$ cat src/rtl/fc_pkg.sv
// Shared types and helpers for the time-multiplexed fully connected layer.
// Holds the FSM state enum, address-width helpers and round/saturate.
package fc_pkg;

  typedef enum logic [2:0] {
    IDLE,
    LOAD,
    MAC,
    DRAIN,
    OUT,
    DONE
  } state_e;

  function automatic int n_groups(input int out_feat, input int lanes);
    return out_feat / lanes;
  endfunction

  // Address width that never collapses to zero bits.
  function automatic int addr_w(input int n);
    return (n <= 1) ? 1 : $clog2(n);
  endfunction

  // Round half up at frac_w, then clamp to a signed data_w range.
  function automatic logic signed [63:0] sat_round(
    input logic signed [63:0] acc,
    input int                 frac_w,
    input int                 data_w
  );
    logic signed [63:0] r;
    logic signed [63:0] hi;
    logic signed [63:0] lo;
    r  = (acc + (64'sd1 <<< (frac_w - 1))) >>> frac_w;
    hi = (64'sd1 <<< (data_w - 1)) - 64'sd1;
    lo = -hi - 64'sd1;
    if (r > hi) begin
      r = hi;
    end else if (r < lo) begin
      r = lo;
    end
    return r;
  endfunction

endpackage

$ cat src/rtl/fc_mac_lane.sv
// One output-neuron lane: bias load, signed MAC, rounded+saturated result.
// Ports: clk, rst, clr_i, en_i, bias_i, x_i, w_i, b_i -> y_o. Macro: FC_RELU_EN.
module fc_mac_lane
  import fc_pkg::*;
#(
  parameter int DATA_W = 16,
  parameter int FRAC_W = 8,
  parameter int ACC_W  = 40
) (
  input  logic                     clk,
  input  logic                     rst,
  input  logic                     clr_i,
  input  logic                     en_i,
  input  logic                     bias_i,
  input  logic signed [DATA_W-1:0] x_i,
  input  logic signed [DATA_W-1:0] w_i,
  input  logic signed [DATA_W-1:0] b_i,
  output logic signed [DATA_W-1:0] y_o
);

  logic signed [ACC_W-1:0]    acc_q;
  logic signed [ACC_W-1:0]    acc_d;
  logic signed [2*DATA_W-1:0] prod;
  logic signed [ACC_W-1:0]    prod_x;
  logic signed [ACC_W-1:0]    bias_x;
  logic signed [DATA_W-1:0]   sat;

  assign prod   = x_i * w_i;
  assign prod_x = ACC_W'(prod);
  assign bias_x = ACC_W'(b_i) <<< FRAC_W;

  // The first return of a group replaces the old sum with bias + product.
  always_comb begin
    acc_d = acc_q;
    if (clr_i) begin
      acc_d = '0;
    end else if (en_i) begin
      acc_d = bias_i ? (bias_x + prod_x) : (acc_q + prod_x);
    end
  end

  always_ff @(posedge clk) begin
    if (rst) begin
      acc_q <= '0;
    end else begin
      acc_q <= acc_d;
    end
  end

  assign sat = DATA_W'(sat_round(64'(acc_q), FRAC_W, DATA_W));

`ifdef FC_RELU_EN
  assign y_o = sat[DATA_W-1] ? '0 : sat;
`else
  assign y_o = sat;
`endif

endmodule

$ cat src/rtl/fc_layer_seq.sv
// Fully connected layer: buffers one feature vector, MACs LANES neurons per pass.
// Ports: start/busy/done, x valid/ready, w/b sync read, y valid/ready. Macro: FC_RELU_EN.
module fc_layer_seq
  import fc_pkg::*;
#(
  parameter int DATA_W   = 16,
  parameter int FRAC_W   = 8,
  parameter int ACC_W    = 40,
  parameter int IN_FEAT  = 3,
  parameter int OUT_FEAT = 2,
  parameter int LANES    = 1
) (
  input  logic                                        clk,
  input  logic                                        rst,
  input  logic                                        start,
  output logic                                        busy,
  input  logic                                        x_valid,
  output logic                                        x_ready,
  input  logic [DATA_W-1:0]                           x_data,
  output logic                                        w_rd_en,
  output logic [addr_w(OUT_FEAT/LANES*IN_FEAT)-1:0]   w_addr,
  input  logic [LANES*DATA_W-1:0]                     w_rdata,
  output logic [addr_w(OUT_FEAT/LANES)-1:0]           b_addr,
  input  logic [LANES*DATA_W-1:0]                     b_rdata,
  output logic                                        y_valid,
  input  logic                                        y_ready,
  output logic [LANES*DATA_W-1:0]                     y_data,
  output logic [addr_w(OUT_FEAT/LANES)-1:0]           y_idx,
  output logic                                        done
);

  localparam int NG  = n_groups(OUT_FEAT, LANES);
  localparam int WAW = addr_w(NG * IN_FEAT);
  localparam int BAW = addr_w(NG);
  localparam int KW  = addr_w(IN_FEAT);

  if (ACC_W < 2 * DATA_W + $clog2(IN_FEAT)) begin : g_bad_acc
    $error("fc_layer_seq: ACC_W too narrow for IN_FEAT products");
  end
  if (OUT_FEAT % LANES != 0) begin : g_bad_lanes
    $error("fc_layer_seq: OUT_FEAT must be a multiple of LANES");
  end

  state_e                   state_q, state_d;
  logic [KW-1:0]            k_q, k_d;
  logic [BAW-1:0]           g_q, g_d;
  logic signed [DATA_W-1:0] buf_q [IN_FEAT];
  logic                     rv_q;
  logic [KW-1:0]            rk_q;
  logic                     clr;

  always_comb begin
    state_d = state_q;
    k_d     = k_q;
    g_d     = g_q;
    x_ready = 1'b0;
    w_rd_en = 1'b0;
    y_valid = 1'b0;
    done    = 1'b0;
    unique case (state_q)
      IDLE: begin
        if (start) begin
          state_d = LOAD;
          k_d     = '0;
        end
      end
      LOAD: begin
        x_ready = 1'b1;
        if (x_valid) begin
          if (k_q == KW'(IN_FEAT - 1)) begin
            state_d = MAC;
            k_d     = '0;
            g_d     = '0;
          end else begin
            k_d = k_q + 1'b1;
          end
        end
      end
      MAC: begin
        w_rd_en = 1'b1;
        if (k_q == KW'(IN_FEAT - 1)) begin
          state_d = DRAIN;
          k_d     = '0;
        end else begin
          k_d = k_q + 1'b1;
        end
      end
      DRAIN: begin
        state_d = OUT;
      end
      OUT: begin
        y_valid = 1'b1;
        if (y_ready) begin
          if (g_q == BAW'(NG - 1)) begin
            state_d = DONE;
          end else begin
            g_d     = g_q + 1'b1;
            state_d = MAC;
          end
        end
      end
      DONE: begin
        done    = 1'b1;
        state_d = IDLE;
      end
      default: begin
        state_d = IDLE;
      end
    endcase
  end

  always_ff @(posedge clk) begin
    if (rst) begin
      state_q <= IDLE;
      k_q     <= '0;
      g_q     <= '0;
      rv_q    <= 1'b0;
      rk_q    <= '0;
      for (int i = 0; i < IN_FEAT; i++) begin
        buf_q[i] <= '0;
      end
    end else begin
      state_q <= state_d;
      k_q     <= k_d;
      g_q     <= g_d;
      // Read data lands one cycle after the strobe; tag it with its k.
      rv_q    <= (state_q == MAC);
      rk_q    <= k_q;
      if (state_q == LOAD && x_valid) begin
        buf_q[k_q] <= x_data;
      end
    end
  end

  assign busy  = (state_q != IDLE);
  assign clr   = (state_q == IDLE) && start;
  assign y_idx = g_q;

  assign w_addr = (state_q == MAC) ?
                  (WAW'(g_q) * WAW'(IN_FEAT) + WAW'(k_q)) : '0;
  assign b_addr = (state_q == MAC && k_q == '0) ? g_q : '0;

  for (genvar l = 0; l < LANES; l++) begin : g_lane
    fc_mac_lane #(
      .DATA_W(DATA_W),
      .FRAC_W(FRAC_W),
      .ACC_W (ACC_W)
    ) u_lane (
      .clk   (clk),
      .rst   (rst),
      .clr_i (clr),
      .en_i  (rv_q),
      .bias_i(rk_q == '0),
      .x_i   (buf_q[rk_q]),
      .w_i   (w_rdata[l*DATA_W +: DATA_W]),
      .b_i   (b_rdata[l*DATA_W +: DATA_W]),
      .y_o   (y_data[l*DATA_W +: DATA_W])
    );
  end

endmodule

$ cat config.mk
export PLATFORM = ihp-sg13g2
export DESIGN_NAME = fc_layer_seq
export DESIGN_NICKNAME = d
export VERILOG_FILES = /design/src/rtl/fc_pkg.sv /design/src/rtl/fc_mac_lane.sv /design/src/rtl/fc_layer_seq.sv
export SDC_FILE = /design/constraint.sdc
export NUM_CORES = 1
export LEC_CHECK = 0
export ABC_AREA = 1
export BUFFER_PORTS_ARGS = -buffer_cell sg13g2_buf_4
export CAP_MARGIN = 5
export CORE_ASPECT_RATIO = 0.6
export CORE_MARGIN = 30
export CORE_UTILIZATION = 60
export DETAILED_ROUTE_END_ITERATION = 10
export MAX_ROUTING_LAYER = Metal4
export PLACE_DENSITY = 0.8
export SKIP_LAST_GASP = 1
export SLEW_MARGIN = 30
export SYNTH_ARGS = -nofsm -noshare
export SYNTH_HDL_FRONTEND = slang
export SYNTH_SLANG_ARGS = --single-unit
$ cat constraint.sdc
create_clock -name clk -period 5.87 [get_ports clk]
set_input_delay 1.174 -clock clk [delete_from_list [all_inputs] [get_ports clk]]
set_output_delay 1.174 -clock clk [all_outputs]
set_load 0.02 [all_outputs]
==> qor.txt, run 1 <==
status - finished, violations left
failing checks - max-fanout violations, negative setup slack
Critical Path RT - 6.01 ns
non-filler instance count after layout - 3865
post-synth top area share - 0.1535
leakage power total - 1340 nW
slowest stage cell on the critical path - a21oi_1
max-cap viol count - 0
Detailed Routing Iterations Pass 1 - 5
antenna viol nets, final - 0
Core Rows - 50
ant diodes - 0
R2R Path End - g_lane[0].u_lane.acc_q[12]
Worst Min Path Start - buf_q[3][8]
Pwr Total - 0.01117 W
Area Growth Syn to Fin - 18.91%
DR WL/cell - 21.82 um
most frequent cells after synthesis - nand2_1, nor2_1, xnor2_1, inv_1, a21oi_1
Starting Density - 0.6042
final WL - 84340 um
initial antenna violation count - 1
clk root buf - buf_16
Final nets - 3905
drt initial violations - 1577
R2R Path Start - rk_q[0]
fill cell count - 2926
Synth area leader - dfrbpq_1
CP Capture Type - flop
CP Class - primary input to flop
DP HPWL - 64820 um
clk buf depth - 3
Die H - 249.9 um
DIE WIDTH - 376.5 um
Area contributors post-synth - dfrbpq_1, xnor2_1, nand2_1
total CTS buffers - 49
Synth warnings - 1
Synth Instances - 3225
pin count of the biggest net entering global routing - 17
most common cell in the netlist - nand2_1
Cells after DPL - 3607
crit-path max FO - 7
area of the core - 59690 um2
I/O Buffers - 78
register area share after synthesis - 0.1535
post-synthesis register bit count - 113
worst min path class - flop to flop
first-pass GRT wire length - 127100 um
pwr dens - 260.4 nW/um2
placer congestion estimate - 0.6257
Yosys cell types - 36
Fin Clk Skew - 0.008216 ns
Hold Path Depth - 2
most used cell, CP - buf_1
final setup vio count - 12
Slew Viols, Final - 0
Hold Path End - buf_q[3][8]
IO Count - 79
syn avg cell area - 11.18 um2
vias in the first global route - 21055
CP Data Arrival Time - 6.33 ns
Fmax - 161.5 MHz
later-pin clock latency in the skew report - 0.30 ns
Setup TNS Final - -1.255 ns
Primary FF master, synth - dfrbpq_1
max_slew headroom - 0.7551
ratio of cells with drive above 1 in the final layout - 0.1506
RSZ-0062 raised after global routing - yes
CTS Sinks - 113
WHS - 0.2887 ns
Worst Tran Pin Value - 0.6140 ns
DRC Markers - 0
startpoint types - primary input
vias per cell - 5.897
die footprint - 94100 um2
total grt overflow - 0
mapped cell area - 36070 um2
gr usage total - 0.1491
Tmin final - 6.192 ns
fin crit share - 1.055
R2R depth - 72
R2R Setup Slk - -0.24 ns
Tap Cells - 0
CP peak stage delay - 0.16 ns
pins over their fanout limit - 1
CTS tree - done
htree depth - 5
Reg clk slew, reported paths - 0.02 ns
Hold Buf Count CTS - 0
Hold Vio Cnt, Final - 0
maximum vdd drop - 15.20 mV
total number of vias - 22790
Final WS setup - -0.3222 ns
==> state kept, by name, indices dropped and copies added, names as in the netlist <==
register,count
state_q,3
rv_q,1
rk_q,2
buf_q,64
k_q,2
y_idx,1
g_lane.u_lane.acc_q,40
==> critical path, delay by kind of cell <==
family                 cells  cell delay (ns)
AND/OR/NAND/NOR           10             0.81
buffers and inverters     40             3.12
AO/OA/AOI/OAI              5             0.53
XOR/XNOR                   5             0.66
==> placed cells by master (no fill, tap or decap), drive strengths merged <==
cell,instances
nand4,22
or2,6
nor3,15
buf,651
nor2,361
nand3,201
a21oi,262
dfrbpq,113
a22oi,20
tiehi,113
a21o,92
inv,328
o21ai,173
and2,84
xor2,243
nand2b,88
nand3b,11
xnor2,280
nand2,669
nor2b,112
a221oi,16
nor4,5
==> repair_timing <==
item | in CTS | in global routing
endpoints found under the setup margin | 6 | 17
setup buffers | 7 | 189
gates resized for setup | 5 | 145
pin swaps | 8 | 206
==> area by class of cell <==
| class | count | area [um2] | share of cell area |
|---|---|---|---|
| Timing Repair Buffer | 602 | 5356 | 0.1249 |
| Tie cell | 113 | 820.1 | 0.01912 |
| Inverter | 313 | 1970 | 0.04594 |
| Multi-Input combinational cell | 2660 | 26900 | 0.6272 |
| Sequential cell | 113 | 5539 | 0.1292 |
| Clock buffer | 49 | 2223 | 0.05182 |
| Clock inverter | 15 | 81.65 | 0.001904 |
==> stage by stage <==
step | utilization | setup slack (ns) | cell area (um2)
global placement | 0.6450 | -0.1213 | 38500
detailed placement | 0.6450 | -0.3706 | 38500
CTS | 0.6846 | 0.005266 | 40870
floorplan | - | 0.2239 | 36880
finish | 0.7185 | -0.3222 | 42890
global route | 0.7185 | -0.7233 | 42890
==> where the power goes <==
group	internal [W]	switching (W)	total, W
Combinational	0.00356	0.00479	0.00834
Sequential	0.00113	0.0000375	0.00117
Clock	0.00122	0.000439	0.00165
Total	0.00590	0.00526	0.0112
==> worst max path at each step <==
stage	slack (ns)	startpoint	to
final	-0.32	w_rdata[5]	g_lane[0].u_lane.acc_q[12]
after global routing	-0.72	rk_q[0]	g_lane[0].u_lane.acc_q[12]
after CTS	0.005	w_rdata[5]	g_lane[0].u_lane.acc_q[38]
after detailed placement	-0.37	w_rdata[6]	g_lane[0].u_lane.acc_q[38]
after global placement	-0.12	w_rdata[6]	g_lane[0].u_lane.acc_q[38]
after floorplan	0.22	w_rdata[8]	g_lane[0].u_lane.acc_q[39]
==> cell families (layout without fill, tap and decap cells) <==
group / after synthesis / after routing / share of synthesized area
other cells: 1 / 113 / 0.0002012
simple gates: 1574 / 1574 / 0.3682
compound gates: 563 / 563 / 0.1567
buf+inv: 451 / 979 / 0.1109
xor+xnor: 523 / 523 / 0.2105
flops: 113 / 113 / 0.1535
==> routing by layer <==
| metal | wire (um) | up-vias | global-route usage |
|---|---|---|---|
| Metal5 | 0 | - | - |
| Metal4 | 6427 | 0 | 0.0009925 |
| Metal3 | 35560 | 1182 | 0.1746 |
| Metal2 | 42350 | 10150 | 0.2648 |
| Metal1 | - | 11458 | - |
(Power assumes the default switching activity.)
==> run 2, diff against run 1 <==
--- a/config.mk
+++ b/config.mk
@@ -10,10 +10,10 @@
 export CAP_MARGIN = 5
 export CORE_ASPECT_RATIO = 0.6
 export CORE_MARGIN = 30
-export CORE_UTILIZATION = 60
+export CORE_UTILIZATION = 66
 export DETAILED_ROUTE_END_ITERATION = 10
 export MAX_ROUTING_LAYER = Metal4
-export PLACE_DENSITY = 0.8
+export PLACE_DENSITY = 0.84
 export SKIP_LAST_GASP = 1
 export SLEW_MARGIN = 30
 export SYNTH_ARGS = -nofsm -noshare
==> constraint.sdc (replaced) <==
create_clock -name clk -period 6.35 [get_ports clk]
set_input_delay 1.27 -clock clk [delete_from_list [all_inputs] [get_ports clk]]
set_output_delay 1.27 -clock clk [all_outputs]
set_load 0.02 [all_outputs]
==> run 2 against run 1 <==
  * The run still ends with max-fanout violations, negative setup slack unresolved
  * Die area fell by 7.3%
  * Flip-flop and latch count did not move
  * Non-clock buffer count fell by 162
  * Worst hold slack barely moved
  * Critical path type unchanged
==> qor.txt, run 2 (synthesis results as in run 1) <==
failing checks - max-fanout violations, negative setup slack
DRC Markers - 0 (unchanged)
Tmin final - 6.603 ns
Starting Density - 0.6735 (+0.06927)
pwr dens - 237.1 nW/um2 (-8.9%)
DR WL/cell - 23.35 um (+7.0%)
Worst Tran Pin Value - 0.5787 ns (-0.03530 ns)
max FFs per register - 64 (unchanged)
fin crit share - 1.040
placed cell area - 36960 um2 (-4.0%)
max_slew headroom - 0.7692 (+0.01408)
CP delay by family, top - buffers and inverters
most used cell, CP - buf_1
total CTS buffers - 49 (unchanged)
CP Class - primary input to flop
pin count of the biggest net entering global routing - 17 (unchanged)
CP Data Arrival Time - 6.75 ns (+0.42 ns)
Fmax - 151.4 MHz
RSZ-0062 raised after global routing - yes
max-cap viol count - 0 (unchanged)
Largest regs - buf_q (64), g_lane.u_lane.acc_q (40), state_q (3)
final setup vio count - 3 (-9)
Hold Vio Cnt, Final - 0 (unchanged)
status - finished, violations left
Final nets - 3743 (-4.1%)
antenna viol nets, final - 0 (unchanged)
fin area - 41490 um2 (-3.3%)
clk buf depth - 3 (unchanged)
Slew Viols, Final - 0 (unchanged)
clk root buf - buf_16
pins over their fanout limit - 1 (unchanged)
CTS tree - done
first-pass GRT wire length - 126200 um (-0.76%)
slowest stage cell on the critical path - xnor2_1
later-pin clock latency in the skew report - 0.30 ns (about the same)
Hold Path Depth - 2 (unchanged)
vias per cell - 6.197 (+5.1%)
CP peak stage delay - 0.19 ns (+0.03 ns)
Tap Cells - 0 (unchanged)
vias in the first global route - 20351 (-3.3%)
Reg clk slew, reported paths - 0.02 ns (about the same)
DIE WIDTH - 361.8 um (-3.9%)
IO Count - 79 (unchanged)
Setup TNS Final - -0.3893 ns (+0.8661 ns)
ratio of cells with drive above 1 in the final layout - 0.1458 (-0.004754)
R2R Path Start - rk_q[0]
Critical Path RT - 6.49 ns (+0.48 ns)
Area Growth Syn to Fin - 15.04%
Detailed Routing Iterations Pass 1 - 5 (unchanged)
total grt overflow - 0 (unchanged)
leading cell type in the layout, fill and taps excluded - nand2_1
drt initial violations - 1631 (+3.4%)
I/O Buffers - 78 (unchanged)
R2R Path End - g_lane[0].u_lane.acc_q[12]
Critical path buffers and inverters - 48 (+20%)
Fin Clk Skew - 0.008819 ns (+0.0006025 ns)
Final WS setup - -0.2533 ns (+0.06897 ns)
R2R depth - 64 (-11%)
CTS Sinks - 113 (unchanged)
area of the core - 53550 um2 (-10%)
final WL - 86460 um (+2.5%)
leakage power total - 1054 nW (-21%)
leading cell types in the layout, fill and taps excluded - nand2_1, buf_1, nor2_1
Hold Path End - buf_q[0][7]
Die H - 241.1 um (-3.5%)
initial antenna violation count - 1 (unchanged)
CP Capture Type - flop
Worst Min Path Start - buf_q[0][7]
maximum vdd drop - 18.71 mV (+23%)
fill cell count - 2375 (-19%)
Core Rows - 47 (-6.0%)
startpoint types - primary input
ant diodes - 0 (unchanged)
gr usage total - 0.1604 (+0.01128)
htree depth - 5 (unchanged)
DP HPWL - 63880 um (-1.5%)
R2R Setup Slk - -0.11 ns (+0.13 ns)
total number of vias - 22948 (+0.69%)
crit-path max FO - 5 (-2)
worst min path class - flop to flop
Hold Buf Count CTS - 0 (unchanged)
Largest Register - buf_q
placer congestion estimate - 0.6584 (+5.2%)
die footprint - 87220 um2 (-7.3%)
-- run 2: cell count changes in the layout (fill, tap and decap cells not counted), sizes merged --
cell | before | now
buf | 651 | 489
-- run 2: how the worst max path moves through the flow --
stage / to / cells past startpoint / start
after CTS: g_lane[0].u_lane.acc_q[38] / 56 / rk_q[0]
after detailed placement: g_lane[0].u_lane.acc_q[38] / 47 / w_rdata[14]
after global placement: g_lane[0].u_lane.acc_q[39] / 50 / w_rdata[5]
after global routing: g_lane[0].u_lane.acc_q[12] / 61 / w_rdata[4]
after floorplan: g_lane[0].u_lane.acc_q[39] / 56 / w_rdata[8]
final: g_lane[0].u_lane.acc_q[12] / 67 / w_rdata[5]
-- run 2: what timing repair did --
action                                  4_1_cts  5_1_grt
setup buffers                                 0      225
resized for setup                             1      124
pin swaps                                     0      175
hold endpoints to repair                      0        0
endpoints found under the setup margin        2       14
-- run 2: final cells by class --
cell class	count	area [um2]	area share
Sequential cell	113	5539	0.1335
Multi-Input combinational cell	2660	26790	0.6455
Clock inverter	15	81.65	0.001968
Timing Repair Buffer	440	4053	0.09769
Clock buffer	49	2223	0.05357
Tie cell	113	820.1	0.01976
Inverter	313	1990	0.04797
-- run 2: routing by layer --
layer	routed length [um]	track usage	vias to the layer above
Metal5	0	-	-
Metal4	8166	0.002618	0
Metal3	36610	0.1888	1455
Metal2	41680	0.2822	10353
Metal1	-	-	11140
-- run 2: power breakdown --
| part | internal, W | switching [W] | total (W) |
|---|---|---|---|
| clock network | 0.00112 | 0.000406 | 0.00153 |
| logic | 0.00291 | 0.00432 | 0.00723 |
| registers | 0.00104 | 0.0000353 | 0.00108 |
| total | 0.00508 | 0.00476 | 0.00984 |
-- run 2: through the flow --
stage / setup slack (ns) / cells / util / hold slack, ns / total power (W)
2_1_floorplan: 0.6079 / 3337 / - / 0.2679 / 0.006450
3_3_place_gp: 0.04084 / 3414 / 0.6902 / 0.2778 / 0.007189
3_5_place_dp: -0.1874 / 3414 / 0.6902 / 0.2817 / 0.007457
4_1_cts: 0.005917 / 3478 / 0.7333 / 0.2888 / 0.009059
5_1_grt: -0.4860 / 3703 / 0.7748 / 0.3039 / 0.01055
6_report: -0.2533 / 3703 / 0.7748 / 0.2885 / 0.009840
-- run 2: worst min-delay path: stages, from the launching register on --
cell and delay, ns:
dfrbpq_1 0.17, nand2_1 0.04, o21ai_1 0.04
==> run 3, diff against run 2 <==
--- a/config.mk
+++ b/config.mk
@@ -14,6 +14,7 @@
 export DETAILED_ROUTE_END_ITERATION = 10
 export MAX_ROUTING_LAYER = Metal4
 export PLACE_DENSITY = 0.84
+export SETUP_SLACK_MARGIN = 0.15
 export SKIP_LAST_GASP = 1
 export SLEW_MARGIN = 30
 export SYNTH_ARGS = -nofsm -noshare
==> run 3 against run 2 <==
  * Core utilization rose by 1.0 points
  * Design area increased by 1.3%
  * Via count increased by 3.2%
  * Largest cell class unchanged
  * Flip-flop and latch count is the same
  * Clock skew is 0.0012 ns lower
  * Sequential share of layout area fell by 0.18 points
  * Register-to-register slack worse by 0.10 ns
  * The flow still finishes with violations (max-fanout violations, negative setup slack)
  * Count of clock-buffer cells in the layout did not move
  * Critical path depth shrank 3
==> qor.txt, run 3 (synthesis results as in run 1) <==
Tap Cells - 0 (unchanged)
Worst Min Path Start - buf_q[3][6]
Fin Clk Skew - 0.007667 ns (-0.001152 ns)
fin crit share - 1.055 (+0.01521)
max_slew headroom - 0.7610 (-0.008146)
post-layout util - 0.7851 (+0.01033)
area of the core - 53550 um2 (unchanged)
combinational group share of total power - 0.747 (+0.012)
die footprint - 87220 um2 (unchanged)
fin area - 42050 um2 (+1.3%)
maximum vdd drop - 18.91 mV (+1.1%)
ratio of cells with drive above 1 in the final layout - 0.1491 (+0.003295)
clock share of power - 0.148 (-0.007)
clk buf depth - 3 (unchanged)
total number of vias - 23683 (+3.2%)
Int Pwr - 0.005307 W (+4.5%)
DIE WIDTH - 361.8 um (unchanged)
htree depth - 5 (unchanged)
DP HPWL - 63880 um (unchanged)
IO Count - 79 (unchanged)
Critical Path RT - 6.51 ns (+0.02 ns)
drt initial violations - 1903 (+17%)
Fmax - 149.3 MHz (-1.4%)
later-pin clock latency in the skew report - 0.30 ns (about the same)
Worst Tran Pin Value - 0.5991 ns (+0.02043 ns)
max-cap viol count - 0 (unchanged)
total CTS buffers - 49 (unchanged)
CP Class - primary input to flop
final WL - 90660 um (+4.9%)
Final WS setup - -0.3498 ns (-0.09657 ns)
CTS tree - done
clk root buf - buf_16
status - finished, violations left
CP Capture Type - flop
Tmin final - 6.700 ns (+0.09657 ns)
non-filler instance count after layout - 3762 (+1.6%)
crit path launch - w_rdata[5]
pre-CTS WS - -0.1874 ns (unchanged)
Metal3 wire len - 37760 um (+3.1%)
gr usage total - 0.1605 (about the same)
sequential share of power - 0.105 (-0.005)
Detailed Routing Iterations Pass 1 - 5 (unchanged)
crit-path max FO - 7 (+2)
top sig layer - Metal4
first-pass GRT wire length - 126300 um (about the same)
slowest stage cell on the critical path - xnor2_1
CP Data Arrival Time - 6.86 ns (+0.11 ns)
antenna viol nets, final - 0 (unchanged)
RSZ-0062 raised after global routing - yes
Final nets - 3802 (+1.6%)
Largest regs - buf_q (64), g_lane.u_lane.acc_q (40), state_q (3)
CTS Sinks - 113 (unchanged)
Starting Density - 0.6735 (unchanged)
Metal2 Wirelength - 42330 um (+1.5%)
sw frac - 0.4862 (+0.002263)
startpoint types - primary input
Hold Vio Cnt, Final - 0 (unchanged)
pins over their fanout limit - 1 (unchanged)
pin count of the biggest net entering global routing - 17 (unchanged)
placer congestion estimate - 0.6584 (unchanged)
Core Rows - 47 (unchanged)
failing checks - max-fanout violations, negative setup slack
ant diodes - 0 (unchanged)
CP peak stage delay - 0.22 ns (+0.03 ns)
Setup TNS Final - -2.931 ns (-2.542 ns)
Cells after DPL - 3414 (unchanged)
Area Growth Syn to Fin - 16.58%
I/O Buffers - 78 (unchanged)
DRC Markers - 0 (unchanged)
worst min path class - flop to flop
R2R Path Start - rk_q[0]
total grt overflow - 0 (unchanged)
Largest Register - buf_q
leading cell type in the layout, fill and taps excluded - nand2_1
Slew Viols, Final - 0 (unchanged)
initial antenna violation count - 1 (unchanged)
leading cell types in the layout, fill and taps excluded - nand2_1, buf_1, nor2_1
most used cell, CP - buf_1
Reg clk slew, reported paths - 0.02 ns (about the same)
final setup vio count - 15 (+12)
vias per cell - 6.295 (+1.6%)
DR WL/cell - 24.10 um (+3.2%)
pwr dens - 245.7 nW/um2 (+3.6%)
leakage power total - 1034 nW (-1.9%)
vias in the first global route - 20389 (+0.19%)
placed cell area - 36960 um2 (unchanged)
WL Metal4 - 10560 um (+29%)
net switching power figure - 0.005023 W (+5.5%)
max FFs per register - 64 (unchanged)
Die H - 241.1 um (unchanged)
## run 3: cell types whose count changed in the layout (fill, tap and decap cells not counted), moves of 6 or more
cell     previous run  this run
a21oi_1           234       228
a21oi_2            28        34
buf_1             318       376
buf_8              10         4
nand2_1           475       462
nand2_2           194       207
## run 3: through the flow
stage	hold WS [ns]	total power [W]
floorplan	0.2679	0.006450
global placement	0.2778	0.007189
detailed placement	0.2817	0.007457
CTS	0.2888	0.009084
global route	0.3039	0.01106
finish	0.2871	0.01033
## run 3: cell type report
cell class | count | area (um2)
flip-flops and latches | 113 | 5539
fillers | 2302 | 11510
tie cells | 113 | 820.1
inverters | 313 | 1996
repair buffers | 499 | 4521
clock buffers | 49 | 2223
multi-input cells | 2660 | 26870
clock inverters | 15 | 81.65
## run 3: repair_timing
action / 4_1_cts / 5_1_grt
setup endpoints to repair: 8 / 14
hold buffers: 0 / 0
setup buffers: 7 / 277
resized for setup: 5 / 142
pin swaps: 7 / 193
## run 3: path summary, 6_finish.rpt
path / end / slack (ns) / cells past startpoint
setup / recovery: g_lane[0].u_lane.acc_q[12] / -0.35 / 64
hold / removal: buf_q[3][6] / 0.29 / 2
setup reg to reg: g_lane[0].u_lane.acc_q[12] / -0.21 / 73
hold reg to reg: buf_q[3][6] / 0.29 / 2
## run 3: layer usage
layer	track usage	vias up
Metal1	-	11249
Metal3	0.1889	1810
Metal2	0.2825	10624
Metal5	-	-
Metal4	0.002618	0
## run 3: power groups by stage
stage | registers (W) | clock network (W) | logic, W
after global routing | 0.00109 | 0.00157 | 0.00840
after floorplan | 0.00107 | 0 | 0.00538
after global placement | 0.00108 | 0 | 0.00611
after detailed placement | 0.00108 | 0 | 0.00637
final | 0.00108 | 0.00153 | 0.00772
after CTS | 0.00108 | 0.00153 | 0.00648
## run 3: critical path: cells and delay by family
family,cells,cell delay (ns)
XOR/XNOR,4,0.66
AND/OR/NAND/NOR,18,1.69
AO/OA/AOI/OAI,2,0.21
buffers and inverters,40,3.04
